--- config.mk ---
export PLATFORM = asap7
export DESIGN_NAME = calc_ctrl
export DESIGN_NICKNAME = d
export VERILOG_FILES = /design/src/rtl/calc_pkg.sv /design/src/rtl/calc_digit_acc.sv /design/src/rtl/calc_ctrl.sv
export SDC_FILE = /design/constraint.sdc
export NUM_CORES = 1
export LEC_CHECK = 0
export BUFFER_PORTS_ARGS = -buffer_cell BUFx3_ASAP7_75t_R
export CORE_MARGIN = 1
export CORE_UTILIZATION = 60
export CORNER = TC
export CTS_BUF_LIST = BUFx16f_ASAP7_75t_R
export DETAILED_ROUTE_END_ITERATION = 10
export MAX_ROUTING_LAYER = M5
export PLACE_DENSITY = 0.92
export SLEW_MARGIN = 20
export SYNTH_ARGS = -nofsm -noshare
export SYNTH_HDL_FRONTEND = slang
export SYNTH_HIERARCHICAL = 1
export SYNTH_MINIMUM_KEEP_SIZE = 0
export SYNTH_SLANG_ARGS = --single-unit
--- constraint.sdc ---
# times in ps, capacitances in fF
create_clock -name clk -period 1062 [get_ports clk]
set_input_delay 212.4 -clock clk [delete_from_list [all_inputs] [get_ports clk]]
set_output_delay 212.4 -clock clk [all_outputs]
set_load 5 [all_outputs]
--- src/rtl/calc_pkg.sv ---
// Shared types and defaults for the calculator sequencer.
//   op_t    : arithmetic operation code sent to the external arithmetic unit
//   state_t : sequencer states
//   is_bcd  : true for keypad digit codes 0-9
package calc_pkg;

  typedef enum logic [1:0] {
    OP_ADD = 2'd0,
    OP_SUB = 2'd1,
    OP_MUL = 2'd2,
    OP_RSV = 2'd3
  } op_t;

  typedef enum logic [2:0] {
    ENTRY_A,
    ENTRY_B,
    ISSUE,
    WAIT,
    RESULT,
    ERROR
  } state_t;

  localparam int WIDTH_DEF      = 16;
  localparam int MAX_DIGITS_DEF = 5;
  localparam int TIMEOUT_DEF    = 64;

  function automatic logic is_bcd(input logic [3:0] d);
    return d <= 4'd9;
  endfunction

endpackage

--- src/rtl/calc_digit_acc.sv ---
// Decimal operand accumulator: keeps magnitude, digit count and sign of one
// operand and builds it from keypad digits with a x10 shift-add.
// Ports:
//   clk, nRST      clock, asynchronous active-low reset
//   clr            zero magnitude, count and sign (highest priority)
//   load_en/val    load a signed value (result chaining)
//   neg_toggle     flip the sign
//   digit_en/digit append a digit if it fits
//   fresh          treat the current operand as empty for this digit
//   value          current signed operand
//   value_nxt      signed operand as it will be after this cycle
//   accept         the offered digit is being taken this cycle
module calc_digit_acc
  import calc_pkg::*;
#(
  parameter int WIDTH      = WIDTH_DEF,
  parameter int MAX_DIGITS = MAX_DIGITS_DEF
) (
  input  logic                    clk,
  input  logic                    nRST,
  input  logic                    clr,
  input  logic                    load_en,
  input  logic signed [WIDTH-1:0] load_val,
  input  logic                    neg_toggle,
  input  logic                    digit_en,
  input  logic                    fresh,
  input  logic [3:0]              digit,
  output logic signed [WIDTH-1:0] value,
  output logic signed [WIDTH-1:0] value_nxt,
  output logic                    accept
);

  localparam int CW = $clog2(MAX_DIGITS + 1);
  // Largest positive magnitude, widened so mag*10+digit cannot wrap.
  localparam logic [WIDTH+3:0] MAX_POS = {5'b0, {(WIDTH-1){1'b1}}};

  logic [WIDTH-1:0] mag, mag_n, base_mag;
  logic [CW-1:0]    cnt, cnt_n, base_cnt;
  logic             neg_f, neg_n;
  logic [WIDTH+3:0] mag_x10;

  assign base_mag = fresh ? '0 : mag;
  assign base_cnt = fresh ? '0 : cnt;

  // mag*10 + digit as (mag<<3) + (mag<<1) + digit
  assign mag_x10 = ({4'b0, base_mag} << 3) + ({4'b0, base_mag} << 1)
                 + {{WIDTH{1'b0}}, digit};

  assign accept = digit_en && is_bcd(digit) && (base_cnt < CW'(MAX_DIGITS))
               && (mag_x10 <= MAX_POS);

  always_comb begin
    mag_n = mag;
    cnt_n = cnt;
    neg_n = neg_f;
    if (clr) begin
      mag_n = '0;
      cnt_n = '0;
      neg_n = 1'b0;
    end else if (load_en) begin
      // A loaded result is stored as sign + magnitude; the most negative value
      // still fits because mag is WIDTH bits unsigned.
      neg_n = load_val[WIDTH-1];
      mag_n = load_val[WIDTH-1] ? $unsigned(-load_val) : $unsigned(load_val);
      cnt_n = '0;
    end else if (neg_toggle) begin
      neg_n = ~neg_f;
    end else if (accept) begin
      mag_n = mag_x10[WIDTH-1:0];
      cnt_n = base_cnt + CW'(1);
      if (fresh) neg_n = 1'b0;
    end
  end

  assign value     = neg_f ? -$signed(mag) : $signed(mag);
  assign value_nxt = neg_n ? -$signed(mag_n) : $signed(mag_n);

  always_ff @(posedge clk or negedge nRST) begin
    if (!nRST) begin
      mag   <= '0;
      cnt   <= '0;
      neg_f <= 1'b0;
    end else begin
      mag   <= mag_n;
      cnt   <= cnt_n;
      neg_f <= neg_n;
    end
  end

endmodule

--- src/rtl/calc_ctrl.sv ---
// Signed calculator sequencer: collects two decimal operands from a keypad,
// issues ADD/SUB/MUL to an external arithmetic unit over start/done, shows
// entry and result, supports chaining, clear, overflow and a done watchdog.
// Ports:
//   clk, nRST                 clock, asynchronous active-low reset
//   digit_valid/digit         keypad digit strobe (BCD, 10-15 ignored)
//   op_valid/op               operation strobe (op_t, OP_RSV ignored)
//   neg, equal, clear         sign toggle / evaluate / abort strobes
//   alu_start/op/a/b          request to the arithmetic unit (held until done)
//   alu_done/result/ovf       completion from the arithmetic unit
//   display                   signed value shown to the user
//   complete/error/busy       RESULT / ERROR / ISSUE-or-WAIT indicators
module calc_ctrl
  import calc_pkg::*;
#(
  parameter int WIDTH      = WIDTH_DEF,
  parameter int MAX_DIGITS = MAX_DIGITS_DEF,
  parameter int TIMEOUT    = TIMEOUT_DEF
) (
  input  logic                    clk,
  input  logic                    nRST,
  input  logic                    digit_valid,
  input  logic [3:0]              digit,
  input  logic                    op_valid,
  input  logic [1:0]              op,
  input  logic                    neg,
  input  logic                    equal,
  input  logic                    clear,
  output logic                    alu_start,
  output logic [1:0]              alu_op,
  output logic signed [WIDTH-1:0] alu_a,
  output logic signed [WIDTH-1:0] alu_b,
  input  logic                    alu_done,
  input  logic signed [WIDTH-1:0] alu_result,
  input  logic                    alu_ovf,
  output logic signed [WIDTH-1:0] display,
  output logic                    complete,
  output logic                    error,
  output logic                    busy
);

  localparam int TW = $clog2(TIMEOUT + 1);

  state_t        state;
  op_t           op_q;
  logic [TW-1:0] wait_cnt;

  // Strobe priority: clear > equal > op_valid > neg > digit_valid
  logic ev_clear, ev_equal, ev_op, ev_neg, ev_digit, op_ok;

  assign ev_clear = clear;
  assign ev_equal = !clear && equal;
  assign ev_op    = !clear && !equal && op_valid;
  assign ev_neg   = !clear && !equal && !op_valid && neg;
  assign ev_digit = !clear && !equal && !op_valid && !neg && digit_valid;
  assign op_ok    = ev_op && (op_t'(op) != OP_RSV);

  logic a_load, a_neg, a_dig, a_fresh, b_clr, b_neg, b_dig;
  logic signed [WIDTH-1:0] a_val, a_nxt, b_val, b_nxt;
  logic a_accept, b_accept;

  always_comb begin
    a_load  = (state == WAIT) && alu_done && !alu_ovf;
    a_neg   = (state == ENTRY_A) && ev_neg;
    a_dig   = ((state == ENTRY_A) || (state == RESULT)) && ev_digit;
    a_fresh = (state == RESULT);
    b_clr   = ev_clear || (((state == ENTRY_A) || (state == RESULT)) && op_ok);
    b_neg   = (state == ENTRY_B) && ev_neg;
    b_dig   = (state == ENTRY_B) && ev_digit;
  end

  calc_digit_acc #(.WIDTH(WIDTH), .MAX_DIGITS(MAX_DIGITS)) u_acc_a (
    .clk(clk), .nRST(nRST), .clr(ev_clear), .load_en(a_load), .load_val(alu_result),
    .neg_toggle(a_neg), .digit_en(a_dig), .fresh(a_fresh), .digit(digit),
    .value(a_val), .value_nxt(a_nxt), .accept(a_accept)
  );

  calc_digit_acc #(.WIDTH(WIDTH), .MAX_DIGITS(MAX_DIGITS)) u_acc_b (
    .clk(clk), .nRST(nRST), .clr(b_clr), .load_en(1'b0), .load_val('0),
    .neg_toggle(b_neg), .digit_en(b_dig), .fresh(1'b0), .digit(digit),
    .value(b_val), .value_nxt(b_nxt), .accept(b_accept)
  );

  always_ff @(posedge clk or negedge nRST) begin
    if (!nRST) begin
      state     <= ENTRY_A;
      op_q      <= OP_ADD;
      wait_cnt  <= '0;
      alu_start <= 1'b0;
      alu_op    <= '0;
      alu_a     <= '0;
      alu_b     <= '0;
      display   <= '0;
      complete  <= 1'b0;
      error     <= 1'b0;
      busy      <= 1'b0;
    end else begin
      alu_start <= 1'b0;
      if (ev_clear) begin
        state    <= ENTRY_A;
        op_q     <= OP_ADD;
        alu_op   <= '0;
        alu_a    <= '0;
        alu_b    <= '0;
        display  <= '0;
        complete <= 1'b0;
        error    <= 1'b0;
        busy     <= 1'b0;
      end else begin
        case (state)
          ENTRY_A: begin
            display <= a_nxt;
            if (op_ok) begin
              op_q  <= op_t'(op);
              state <= ENTRY_B;
            end
          end
          ENTRY_B: begin
            display <= b_nxt;
            if (ev_equal) begin
              alu_start <= 1'b1;
              alu_a     <= a_val;
              alu_b     <= b_val;
              alu_op    <= op_q;
              busy      <= 1'b1;
              state     <= ISSUE;
            end else if (op_ok) begin
              op_q <= op_t'(op);
            end
          end
          ISSUE: begin
            wait_cnt <= '0;
            state    <= WAIT;
          end
          WAIT: begin
            if (alu_done) begin
              busy <= 1'b0;
              if (alu_ovf) begin
                error   <= 1'b1;
                display <= '0;
                state   <= ERROR;
              end else begin
                complete <= 1'b1;
                display  <= alu_result;
                state    <= RESULT;
              end
            end else if (wait_cnt == TW'(TIMEOUT - 1)) begin
              busy    <= 1'b0;
              error   <= 1'b1;
              display <= '0;
              state   <= ERROR;
            end else begin
              wait_cnt <= wait_cnt + TW'(1);
            end
          end
          RESULT: begin
            // Operand A already holds the result, so equal re-runs last op/B on it.
            if (ev_equal) begin
              alu_start <= 1'b1;
              alu_a     <= a_val;
              alu_b     <= b_val;
              alu_op    <= op_q;
              busy      <= 1'b1;
              complete  <= 1'b0;
              state     <= ISSUE;
            end else if (op_ok) begin
              op_q     <= op_t'(op);
              complete <= 1'b0;
              display  <= '0;
              state    <= ENTRY_B;
            end else if (a_accept) begin
              complete <= 1'b0;
              display  <= a_nxt;
              state    <= ENTRY_A;
            end
          end
          ERROR: begin
            display <= '0;
          end
          default: state <= ENTRY_A;
        endcase
      end
    end
  end

endmodule

--- asap7_excerpts/config.mk ---
# Some lines of asap7/config.mk
# The design's config.mk overrides what is set with ?=.
export DONT_USE_CELLS          = *x1p*_ASAP7* *xp*_ASAP7*
export DONT_USE_CELLS          += SDF* ICG*
export IO_PLACER_H             ?= M4
export IO_PLACER_V             ?= M5
export MIN_ROUTING_LAYER       ?= M2
export MIN_CLK_ROUTING_LAYER   ?= M4
export MAX_ROUTING_LAYER       ?= M7
--- asap7_excerpts/tech.lef ---
# Some lines of asap7/lef/asap7_tech_1x_201209.lef
LAYER M1
  TYPE ROUTING ;
  DIRECTION VERTICAL ;
  PITCH 0.036 ;
  WIDTH 0.018 ;
END M1
LAYER M2
  TYPE ROUTING ;
  DIRECTION HORIZONTAL ;
  WIDTH 0.018 ;
  PITCH 0.045 0.036 ;
END M2
LAYER M3
  TYPE ROUTING ;
  DIRECTION VERTICAL ;
  PITCH 0.036 ;
  WIDTH 0.018 ;
END M3
LAYER M4
  TYPE ROUTING ;
  DIRECTION HORIZONTAL ;
  PITCH 0.048 ;
  WIDTH 0.024 ;
END M4
LAYER M5
  TYPE ROUTING ;
  DIRECTION VERTICAL ;
  PITCH 0.048 ;
  WIDTH 0.024 ;
END M5
LAYER M6
  TYPE ROUTING ;
  DIRECTION HORIZONTAL ;
  PITCH 0.064 ;
  WIDTH 0.032 ;
END M6
LAYER M7
  TYPE ROUTING ;
  DIRECTION VERTICAL ;
  PITCH 0.064 ;
  WIDTH 0.032 ;
  TYPE ROUTING ;
  DIRECTION VERTICAL ;
END M7
# Some lines of asap7/lef/asap7sc7p5t_28_R_1x_220121a.lef
SITE asap7sc7p5t
  CLASS CORE ;
  SIZE 0.054 BY 0.270 ;
END asap7sc7p5t
--- asap7_excerpts/setRC.tcl ---
# Some lines of asap7/setRC.tcl
# Resistance in kohm and capacitance in fF, per um of wire. Final timing uses extracted values instead.
set_layer_rc -layer M2 -resistance 4.62311E-02 -capacitance 1.84542E-01
set_layer_rc -layer M3 -resistance 3.63251E-02 -capacitance 1.53955E-01
set_layer_rc -layer M4 -resistance 2.03083E-02 -capacitance 1.89434E-01
set_layer_rc -layer M5 -resistance 1.93005E-02 -capacitance 1.71593E-01
set_layer_rc -layer M6 -resistance 1.18619E-02 -capacitance 1.76146E-01
set_layer_rc -layer M7 -resistance 1.25311E-02 -capacitance 1.47030E-01
set_wire_rc -signal -resistance 3.23151E-02 -capacitance 1.73323E-01
set_wire_rc -clock -resistance 5.13971E-02 -capacitance 1.44549E-01
--- asap7_excerpts/cells.lib ---
/* Parts of the Liberty data used for synthesis and timing (excerpt, values as in the source).
   Cells: for some kinds of gate, the type with the most instances after synthesis of the first run.
   Some cells of the worst setup path after synthesis of the first run are included. Some of that
   path's arcs have their delay table, with only the index points near the path's slews and loads.
   Of an arc's conditions, only those that set its delay on the path are kept. The other tables are
   samples, cut to their first index points. All files have the units and conditions of the first.
   Everything else is left out. */
/* asap7/lib/NLDM/asap7sc7p5t_AO_RVT_TT_nldm_211120.lib.gz */
library (asap7sc7p5t_AO_RVT_TT_nldm_211120) {
  delay_model : table_lookup;
  capacitive_load_unit (1,ff);
  leakage_power_unit : "1pW";
  time_unit : "1ps";
  voltage_unit : "1V";
  input_threshold_pct_fall : 50;
  input_threshold_pct_rise : 50;
  nom_temperature : 25;
  nom_voltage : 0.7;
  output_threshold_pct_fall : 50;
  output_threshold_pct_rise : 50;
  slew_lower_threshold_pct_fall : 10;
  slew_lower_threshold_pct_rise : 10;
  slew_upper_threshold_pct_fall : 90;
  slew_upper_threshold_pct_rise : 90;
  operating_conditions (PVT_0P7V_25C) {
    process : 1;
    temperature : 25;
    voltage : 0.7;
  }
  lu_table_template (delay_template_7x7_x1) {
    variable_1 : input_net_transition;
    variable_2 : total_output_net_capacitance;
  }
  power_lut_template (power_template_7x7_x1) {
    variable_1 : input_transition_time;
    variable_2 : total_output_net_capacitance;
  }
  cell (AO21x1_ASAP7_75t_R) {
    area : 0.08748;
    leakage_power () {
      value : 121.333;
    }
    pin (Y) {
      direction : output;
      function : "(A1 * A2) + (B)";
      internal_power () {
        related_pin : "B";
        when : "(!A1 * !A2)";
        rise_power (power_template_7x7_x1) {
          index_1 ("5, 10");
          index_2 ("0.72, 1.44");
          values ( \
            "0.101072, 0.105126", \
            "0.096912, 0.100737" \
          );
        }
      }
    }
    pin (A1) {
      direction : input;
      capacitance : 0.556025;
    }
    pin (A2) {
      direction : input;
      capacitance : 0.57002;
    }
    pin (B) {
      direction : input;
      capacitance : 0.570737;
    }
  }
  cell (AO221x1_ASAP7_75t_R) {
    area : 0.1458;
    pin (Y) {
      direction : output;
      function : "(A1 * A2) + (B1 * B2) + (C)";
      timing () {
        related_pin : "C";
        timing_sense : positive_unate;
        timing_type : combinational;
        when : "(A1 * !A2 * B1 * !B2)";
        cell_fall (delay_template_7x7_x1) {
          index_1 ("5, 10, 20");
          index_2 ("0.72, 1.44, 2.88");
          values ( \
            "29.3357, 32.9187, 38.8571", \
            "30.5744, 34.1732, 40.1273", \
            "33.0316, 36.6469, 42.5917" \
          );
        }
      }
    }
    pin (A1) {
      direction : input;
      capacitance : 0.47191;
    }
    pin (A2) {
      direction : input;
      capacitance : 0.437606;
    }
    pin (B1) {
      direction : input;
      capacitance : 0.517836;
    }
    pin (B2) {
      direction : input;
      capacitance : 0.484954;
    }
    pin (C) {
      direction : input;
      capacitance : 0.481658;
    }
  }
}
/* asap7/lib/NLDM/asap7sc7p5t_INVBUF_RVT_TT_nldm_220122.lib.gz */
library (asap7sc7p5t_INVBUF_RVT_TT_nldm_211120) {
  lu_table_template (delay_template_7x7_x1) {
    variable_1 : input_net_transition;
    variable_2 : total_output_net_capacitance;
  }
  cell (BUFx3_ASAP7_75t_R) {
    area : 0.08748;
    pin (Y) {
      direction : output;
      function : "A";
      timing () {
        related_pin : "A";
        timing_sense : positive_unate;
        timing_type : combinational;
        cell_fall (delay_template_7x7_x1) {
          index_1 ("5, 10, 20");
          index_2 ("1.44, 2.88");
          values ( \
            "16.6395, 18.8667", \
            "18.3329, 20.5664", \
            "22.0225, 24.2364" \
          );
        }
      }
    }
    pin (A) {
      direction : input;
      capacitance : 0.62959;
    }
  }
  cell (INVx1_ASAP7_75t_R) {
    area : 0.04374;
    leakage_power () {
      value : 51.1588;
    }
    pin (Y) {
      direction : output;
      function : "!A";
    }
    pin (A) {
      direction : input;
      capacitance : 0.619928;
    }
  }
}
/* asap7/lib/NLDM/asap7sc7p5t_OA_RVT_TT_nldm_211120.lib.gz */
library (asap7sc7p5t_OA_RVT_TT_nldm_211120) {
  lu_table_template (delay_template_7x7_x1) {
    variable_1 : input_net_transition;
    variable_2 : total_output_net_capacitance;
  }
  cell (OA21x2_ASAP7_75t_R) {
    area : 0.10206;
    pin (Y) {
      direction : output;
      function : "(A1 * B) + (A2 * B)";
      timing () {
        related_pin : "A2";
        timing_sense : positive_unate;
        timing_type : combinational;
        cell_rise (delay_template_7x7_x1) {
          index_1 ("10, 20");
          index_2 ("1.44, 2.88");
          values ( \
            "21.9589, 25.6327", \
            "25.0815, 28.7889" \
          );
        }
      }
    }
    pin (A1) {
      direction : input;
      capacitance : 0.554684;
    }
    pin (A2) {
      direction : input;
      capacitance : 0.584891;
    }
    pin (B) {
      direction : input;
      capacitance : 0.572654;
    }
  }
}
/* asap7/lib/NLDM/asap7sc7p5t_SIMPLE_RVT_TT_nldm_211120.lib.gz */
library (asap7sc7p5t_SIMPLE_RVT_TT_nldm_211120) {
  lu_table_template (delay_template_7x7_x1) {
    variable_1 : input_net_transition;
    variable_2 : total_output_net_capacitance;
  }
  cell (AND2x2_ASAP7_75t_R) {
    area : 0.08748;
    pin (Y) {
      direction : output;
      function : "(A * B)";
      timing () {
        related_pin : "A";
        timing_sense : positive_unate;
        timing_type : combinational;
        cell_rise (delay_template_7x7_x1) {
          index_1 ("10, 20, 40, 80");
          index_2 ("1.44, 2.88, 5.76");
          values ( \
            "20.8447, 24.452, 30.7625", \
            "23.1758, 26.7769, 33.0713", \
            "27.0086, 30.6699, 37.0588", \
            "32.5151, 36.3332, 42.7729" \
          );
        }
      }
    }
    pin (A) {
      direction : input;
      capacitance : 0.483326;
    }
    pin (B) {
      direction : input;
      capacitance : 0.526322;
    }
  }
  cell (FAx1_ASAP7_75t_R) {
    area : 0.20412;
    pin (CON) {
      direction : output;
      function : "(!A * !B) + (!A * !CI) + (!B * !CI)";
    }
    pin (SN) {
      direction : output;
      function : "(A * B * !CI) + (A * !B * CI) + (!A * B * CI) + (!A * !B * !CI)";
      timing () {
        related_pin : "CON";
        timing_sense : negative_unate;
        timing_type : combinational_fall;
        when : "(A * B * !CI)";
        cell_fall (delay_template_7x7_x1) {
          index_1 ("40, 80");
          index_2 ("1.44, 2.88");
          values ( \
            "23.1746, 31.0126", \
            "30.5483, 41.0534" \
          );
        }
      }
    }
    pin (A) {
      direction : input;
      capacitance : 1.82696;
    }
    pin (B) {
      direction : input;
      capacitance : 1.99671;
    }
    pin (CI) {
      direction : input;
      capacitance : 1.49446;
    }
  }
  cell (OR3x1_ASAP7_75t_R) {
    area : 0.08748;
    leakage_power () {
      value : 98.7865;
    }
    pin (Y) {
      direction : output;
      function : "(A) + (B) + (C)";
    }
    pin (A) {
      direction : input;
      capacitance : 0.591509;
    }
    pin (B) {
      direction : input;
      capacitance : 0.553062;
    }
    pin (C) {
      direction : input;
      capacitance : 0.553348;
    }
  }
}
The excerpt's cells in the synthesized netlist of the first run
{"cell_type": "AO21x1", "n": 153, "area_um2": 13.384}
{"cell_type": "INVx1", "n": 143, "area_um2": 6.255}
{"cell_type": "OR3x1", "n": 123, "area_um2": 10.760}
{"cell_type": "OA21x2", "n": 94, "area_um2": 9.594}
{"cell_type": "AND2x2", "n": 86, "area_um2": 7.523}
{"cell_type": "BUFx3", "n": 25, "area_um2": 2.187}
{"cell_type": "AO221x1", "n": 19, "area_um2": 2.770}
{"cell_type": "FAx1", "n": 3, "area_um2": 0.612}
{"cell_type": "types not in the excerpt (46)", "n": 980, "area_um2": 144.357}
{"cell_type": "total", "n": 1626, "area_um2": 197.442}

Slew, load and delay along the worst setup path after synthesis of the first run
No wires, ideal clock.
{"block": "synth_launch", "path_type": "register to register", "launch_clock_arrival_ps": 0.0}
{"cell_type": "DFFASRHQNx1", "pins": "CLK->QN", "edge_in_out": "rise->rise", "in_slew_ps": 0.0, "fanout": 3, "output_load_fF": 2.72, "arc_delay_ps": 62.3}
{"cell_type": "BUFx2", "pins": "A->Y", "edge_in_out": "rise->rise", "in_slew_ps": 37.9, "fanout": 10, "output_load_fF": 7.12, "arc_delay_ps": 39.2}
{"cell_type": "AND2x2", "pins": "A->Y", "edge_in_out": "rise->rise", "in_slew_ps": 35.1, "fanout": 2, "output_load_fF": 0.99, "arc_delay_ps": 24.9}
{"cell_type": "AND2x2", "pins": "B->Y", "edge_in_out": "rise->rise", "in_slew_ps": 10.5, "fanout": 4, "output_load_fF": 2.83, "arc_delay_ps": 24.7}
{"cell_type": "BUFx2", "pins": "A->Y", "edge_in_out": "rise->rise", "in_slew_ps": 18.3, "fanout": 10, "output_load_fF": 6.91, "arc_delay_ps": 33.3}
{"cell_type": "BUFx3", "pins": "A->Y", "edge_in_out": "rise->rise", "in_slew_ps": 33.9, "fanout": 10, "output_load_fF": 5.85, "arc_delay_ps": 30.8}
{"cell_type": "BUFx3", "pins": "A->Y", "edge_in_out": "rise->rise", "in_slew_ps": 21.7, "fanout": 10, "output_load_fF": 5.42, "arc_delay_ps": 26.9}
{"cell_type": "BUFx2", "pins": "A->Y", "edge_in_out": "rise->rise", "in_slew_ps": 20.2, "fanout": 10, "output_load_fF": 7.45, "arc_delay_ps": 35.0}
{"cell_type": "BUFx2", "pins": "A->Y", "edge_in_out": "rise->rise", "in_slew_ps": 36.2, "fanout": 10, "output_load_fF": 7.11, "arc_delay_ps": 38.8}
{"cell_type": "NOR2x1", "pins": "A->Y", "edge_in_out": "rise->fall", "in_slew_ps": 35.1, "fanout": 1, "output_load_fF": 2.00, "arc_delay_ps": 22.9}
{"cell_type": "FAx1", "pins": "B->CON", "edge_in_out": "fall->rise", "in_slew_ps": 24.3, "fanout": 5, "output_load_fF": 3.51, "arc_delay_ps": 48.8}
{"cell_type": "FAx1", "pins": "CON->SN", "edge_in_out": "rise->fall", "in_slew_ps": 79.8, "fanout": 3, "output_load_fF": 1.67, "arc_delay_ps": 32.2}
{"cell_type": "[5 not listed]"}
{"cell_type": "OA222x2", "pins": "C1->Y", "edge_in_out": "fall->fall", "in_slew_ps": 10.6, "fanout": 2, "output_load_fF": 2.84, "arc_delay_ps": 37.1}
{"cell_type": "AO21x1", "pins": "A2->Y", "edge_in_out": "fall->fall", "in_slew_ps": 18.4, "fanout": 3, "output_load_fF": 2.68, "arc_delay_ps": 30.4}
{"cell_type": "AO211x2", "pins": "A1->Y", "edge_in_out": "fall->fall", "in_slew_ps": 22.7, "fanout": 5, "output_load_fF": 3.29, "arc_delay_ps": 31.7}
{"cell_type": "OA211x2", "pins": "A1->Y", "edge_in_out": "fall->fall", "in_slew_ps": 16.9, "fanout": 1, "output_load_fF": 0.48, "arc_delay_ps": 31.9}
{"cell_type": "AO221x1", "pins": "C->Y", "edge_in_out": "fall->fall", "in_slew_ps": 12.3, "fanout": 1, "output_load_fF": 0.63, "arc_delay_ps": 30.7}
{"cell_type": "BUFx3", "pins": "A->Y", "edge_in_out": "fall->fall", "in_slew_ps": 11.6, "fanout": 4, "output_load_fF": 2.71, "arc_delay_ps": 20.9}
{"cell_type": "OR4x2", "pins": "D->Y", "edge_in_out": "fall->fall", "in_slew_ps": 10.9, "fanout": 4, "output_load_fF": 3.37, "arc_delay_ps": 52.6}
{"cell_type": "OR3x1", "pins": "B->Y", "edge_in_out": "fall->fall", "in_slew_ps": 24.7, "fanout": 3, "output_load_fF": 2.11, "arc_delay_ps": 38.4}
{"cell_type": "OA21x2", "pins": "A2->Y", "edge_in_out": "fall->fall", "in_slew_ps": 21.4, "fanout": 1, "output_load_fF": 0.96, "arc_delay_ps": 27.5}
{"cell_type": "XOR2x2", "pins": "B->Y", "edge_in_out": "fall->rise", "in_slew_ps": 9.8, "fanout": 1, "output_load_fF": 0.37, "arc_delay_ps": 31.4}
{"cell_type": "AO22x1", "pins": "A1->Y", "edge_in_out": "rise->rise", "in_slew_ps": 8.2, "fanout": 1, "output_load_fF": 0.58, "arc_delay_ps": 21.4}
{"cell_type": "OA21x2", "pins": "A2->Y", "edge_in_out": "rise->rise", "in_slew_ps": 11.6, "fanout": 1, "output_load_fF": 0.56, "arc_delay_ps": 20.2}
{"block": "synth_capture", "arrival_ps": 969.6, "required_ps": 1043.2, "path_slack_ps": 73.6}

==> run_results.csv, run 1 <==
group,metric,value,unit
timing,setup_slack,110,ps
die,die-width,20.1,µm
timing,finalClockSkew,4.20,ps
routing,drtAntennaViolNets,0,
finish,diodes,0,
timing,slew_viol_final,0,
synth,synth_area,197,µm²
timing,relSlewSlack,0.221,
timing,fmax,1.05,GHz
die,dieArea,405,µm²
routing,wire_per_inst,2.38,µm
routing,first_iter_violations,597,
routing,drtPass1Iterations,4,
timing,timing.setup.tns,0,ps
die,die_h,20.1,µm
clock_network,clock_latency,52,ps
routing,vias,15800,
die,core.rowCount,66,
clock_network,numCtsBuffers,9,
timing,worstMarginPinSlew,249,ps
clock_network,cts_tree,"done",
timing,min_period,952,ps
run,drv_cap,0,
clock_network,clock_sinks,106,
timing,hold_viol_final,0,
finish,area.growth.synth_to_final,5.64,%
synth,synth.avg_cell_area,0.121,µm²
global_routing,grt_start_max_net_pins,72,
die,core,322,µm²
outcome,status,"completed",
global_routing,gr-usage-all-layers,0.170,
critical_path,cp.required,1094,ps
critical_path,crit_type,"reg2reg",
synth,yosysWarnings,34,
clock_network,cts_setup_buffers,0,
clock_network,cts-root-buf,"BUFx16f",
routing,drcViolationCount,0,
timing,whs,64.0,ps
finish,fin_util,0.646,
min_path,hold_path_depth,1,
critical_path,critPathCaptureType,"flop",
clock_network,cts_hold_buf,0,
placement,gp_congestion,0.708,
finish,fin_nets,1784,
critical_path,regToRegSetupSlack,110,ps
global_routing,gr-total-overflow,0,
power,p_per_area,2620,nW/µm²
finish,final_cell_mix,"AO21x1, INVx1, OR3x1",
critical_path,critical_path.max_fanout,14,
min_path,hold_path.class,"reg2reg",
power,vdd_drop_max,1210,µV
die,pin_count,85,
timing,setup_violations,0,
timing,final.period_utilization,0.897,
placement,post-place-ws,81.8,ps
clock_network,cts_resized,0,
power,p_leak,183,nW
synth,syn_inst,1624,
placement,post_dp_cell_area,204,µm²
finish,final_cell_count_no_fill,1887,
global_routing,grt_pass1_wl,6940,µm
clock_network,clockBufferDepth,2,
power,finalPower,0.546,mW
finish,drive_above_1_share,0.345,
critical_path,rr_worst_depth,20,
die,start_util,0.612,
routing,vias_per_cell,8.37,
finish,fin_area,208,µm²
global_routing,grt_pass1_vias,13800,
placement,dpl.cell_count,1871,
critical_path,arrival,984,ps
clock_network,clkTransAtPathRegs,14,ps
timing,rsz0062_at_grt,"false",
placement,dp_hpwl,3360,µm
critical_path,cp-start-kind,"flop",
clock_network,h-tree-depth,3,
placement,portBuffers,84,
routing,drt_wl_total,4500,µm
finish,layout_commonest_cell,"AO21x1",
==> routing by layer <==
layer	wire [µm]	part of all wire	track usage	vias up
M4	532	0.12	0.0221	146
M1	-	-	-	5769
M7	0	0	-	-
M2	1460	0.32	0.293	8543
M6	0	0	-	0
M3	2380	0.53	0.285	1342
M5	126	0.028	0.0289	0
==> worst paths after layout <==
kind	startpoint	endpoint
min in group asynchronous	nRST	alu_a[11]
max in group asynchronous	nRST	wait_cnt[1]
max	state[0]	display[13]
min reg2reg	wait_cnt[2]	wait_cnt[2]
min	wait_cnt[2]	wait_cnt[2]
max reg2reg	state[0]	display[13]
==> worst max-delay path, stage by stage (launching register included) <==
cell and delay [ps]:
DFFASRHQNx1 103, AND2x2 35, AND2x2 30, NOR2x1 21, FAx1 94, OR2x2 41
OR4x1 40, OR3x1 40, AO222x2 47, AND3x2 22, OA222x2 38, NAND3x2 23
AOI211x1 64, AND2x2 68, AO221x1 52, OR4x2 58, OR3x1 41, OA21x2 30
XOR2x2 32, AO22x1 23, OA21x2 23
==> power by group <==
| group | switching, mW | internal, mW |
|---|---|---|
| Sequential | 0.0307 | 0.104 |
| Clock | 0.0539 | 0.0625 |
| Combinational | 0.156 | 0.139 |
==> flip-flops by register name (all words and copies together), names as in the netlist, 2 cells and up <==
register     flops
alu_a           16
alu_b           16
alu_op           2
display         16
op_q             2
state            3
u_acc_a/cnt      3
u_acc_a/mag     16
u_acc_b/cnt      3
u_acc_b/mag     16
wait_cnt         7
==> layout make-up <==
class	count	area [µm²]
clock inverter	7	1.31
timing repair buffer	89	7.79
sequential	106	40.2
tap	132	3.85
tie	159	6.95
multi-input combinational	1220	138
fill	1584	114
inverter	165	7.54
clock buffer	9	2.89
Note: power is estimated with default switching activity, not from simulation.
==> run 2: changes to the inputs <==
--- a/config.mk
+++ b/config.mk
@@ -12,7 +12,7 @@
 export CTS_BUF_LIST = BUFx16f_ASAP7_75t_R
 export DETAILED_ROUTE_END_ITERATION = 10
 export MAX_ROUTING_LAYER = M5
-export PLACE_DENSITY = 0.92
+export PLACE_DENSITY_LB_ADDON = 0.1
 export SLEW_MARGIN = 20
 export SYNTH_ARGS = -nofsm -noshare
 export SYNTH_HDL_FRONTEND = slang
==> run 2 against run 1 <==
Against the previous run: register-to-register slack gained 2 ps; critical path type unchanged; final cell count grew 0.21%; critical path depth is the same; total power is essentially flat; largest cell class unchanged; count of clock-buffer cells in the layout is the same; die area is the same; first-iteration DRC count shrank 12%.
==> run_results.csv, run 2 (synthesis gave the netlist of run 1 again) <==
group,metric,value,unit
routing,vias,15300,
clock_network,cts_resized,0,
placement,post_dp_cell_area,205,µm²
clock_network,clock_sinks,106,
placement,gp_congestion,0.676,
power,vdd_drop_max,1590,µV
placement,dp_hpwl,3420,µm
timing,worstMarginPinSlew,215,ps
critical_path,max_stage_delay,105,ps
timing,timing.setup.tns,0,ps
critical_path,cp-start-kind,"flop",
finish,layout_commonest_cell,"AO21x1",
routing,first_iter_violations,523,
finish,final_cell_mix,"AO21x1, INVx1, OR3x1",
critical_path,cp_common_cell,"AND2x2",
global_routing,gr-usage-all-layers,0.174,
die,dieArea,405,µm²
clock_network,clock_latency,52,ps
clock_network,clkTransAtPathRegs,15,ps
critical_path,arrival,982,ps
clock_network,cts-root-buf,"BUFx16f",
routing,drtPass1Iterations,4,
critical_path,cp_num_buf_inv,0,
timing,min_period,950,ps
finish,fin_util,0.647,
power,finalPower,0.546,mW
die,core,322,µm²
global_routing,top_usage_layer,"M2",
finish,fin_area,209,µm²
power,p_per_area,2620,nW/µm²
finish,fin_nets,1788,
global_routing,grt_pass1_vias,13500,
clock_network,clockBufferDepth,2,
timing,finalClockSkew,5.20,ps
clock_network,cts_tree,"done",
critical_path,path_delay_family,"simple AND/OR/NAND/NOR gates",
routing,vias_per_cell,8.12,
global_routing,gr-total-overflow,0,
finish,area.growth.synth_to_final,5.74,%
timing,setup_violations,0,
routing,drt_wl_total,4570,µm
global_routing,grt_util_m2,0.302,
timing,hold_viol_final,0,
clock_network,h-tree-depth,3,
timing,rsz0062_at_grt,"false",
critical_path,path_cells,"AND2x2 -> AND2x2 -> NOR2x1 -> FAx1 -> OR2x2 -> OR4x1 -> OR3x1 -> AO222x2 -> AND3x2 -> OA222x2 -> NAND3x2 -> AOI211x1 -> AND2x2 -> AO221x1 -> OR4x2 -> OR3x1 -> OA21x2 -> XOR2x2 -> AO22x1 -> OA21x2",
die,pin_count,85,
routing,drtAntennaViolNets,0,
timing,final.period_utilization,0.894,
finish,diodes,0,
critical_path,critical_path.max_fanout,14,
timing,fmax,1.05,GHz
global_routing,grt_pass1_wl,7040,µm
timing,slew_viol_final,0,
clock_network,numCtsBuffers,9,
clock_network,cts_setup_buffers,0,
die,die-width,20.1,µm
min_path,hold_path.class,"reg2reg",
placement,dpl.cell_count,1875,
critical_path,cp.required,1094,ps
timing,whs,63.1,ps
die,start_util,0.612,
placement,portBuffers,84,
placement,post-place-ws,83.8,ps
die,core.rowCount,66,
outcome,status,"completed",
run,drv_cap,0,
finish,final_cell_count_no_fill,1891,
global_routing,use_m3,0.292,
timing,setup_slack,112,ps
critical_path,slowest_stage,"DFFASRHQNx1",
timing,relSlewSlack,0.327,
die,die_h,20.1,µm
critical_path,critPathCaptureType,"flop",
global_routing,grt_start_max_net_pins,56,
routing,wire_per_inst,2.42,µm
critical_path,crit_type,"reg2reg",
finish,drive_above_1_share,0.347,
routing,drcViolationCount,0,
clock_network,cts_hold_buf,0,
power,p_leak,184,nW
global_routing,grtUsagem4,0.0242,
## run 2: worst paths after layout
| path | startpoint | endpoint | slack, ps | depth (start not counted) |
|---|---|---|---|---|
| min in group asynchronous | nRST | alu_op[0] | 176 | 1 |
| worst max register to register | state[0] | display[13] | 112 | 20 |
| worst max-delay path | state[0] | display[13] | 112 | 20 |
| worst min-delay path | wait_cnt[2] | wait_cnt[2] | 63 | 1 |
| worst min register to register | wait_cnt[2] | wait_cnt[2] | 63 | 1 |
| max in group asynchronous | nRST | u_acc_b/mag[13] | 692 | 2 |
## run 2: power by group
part / switching [mW] / internal (mW) / leakage, nW / total [mW]
Combinational: 0.157 / 0.139 / 163 / 0.296
Sequential: 0.0292 / 0.104 / 15.5 / 0.133
Clock: 0.0540 / 0.0627 / 5.54 / 0.117
## run 2: layout make-up
class	count	area (µm²)
inverters	165	7.54
clock buffers	9	2.89
well taps	132	3.85
fillers	1805	114
flip-flops and latches	106	40.2
multi-input cells	1220	138
repair buffers	93	8.14
tie cells	159	6.95
clock inverters	7	1.17
## run 2: routing by layer
layer	part of all wire	routed length [µm]	vias up
M1	-	-	5778
M2	0.35	1610	8471
M3	0.53	2430	991
M4	0.091	418	106
M5	0.023	106	0
M6	0	0	0
M7	0	0	-
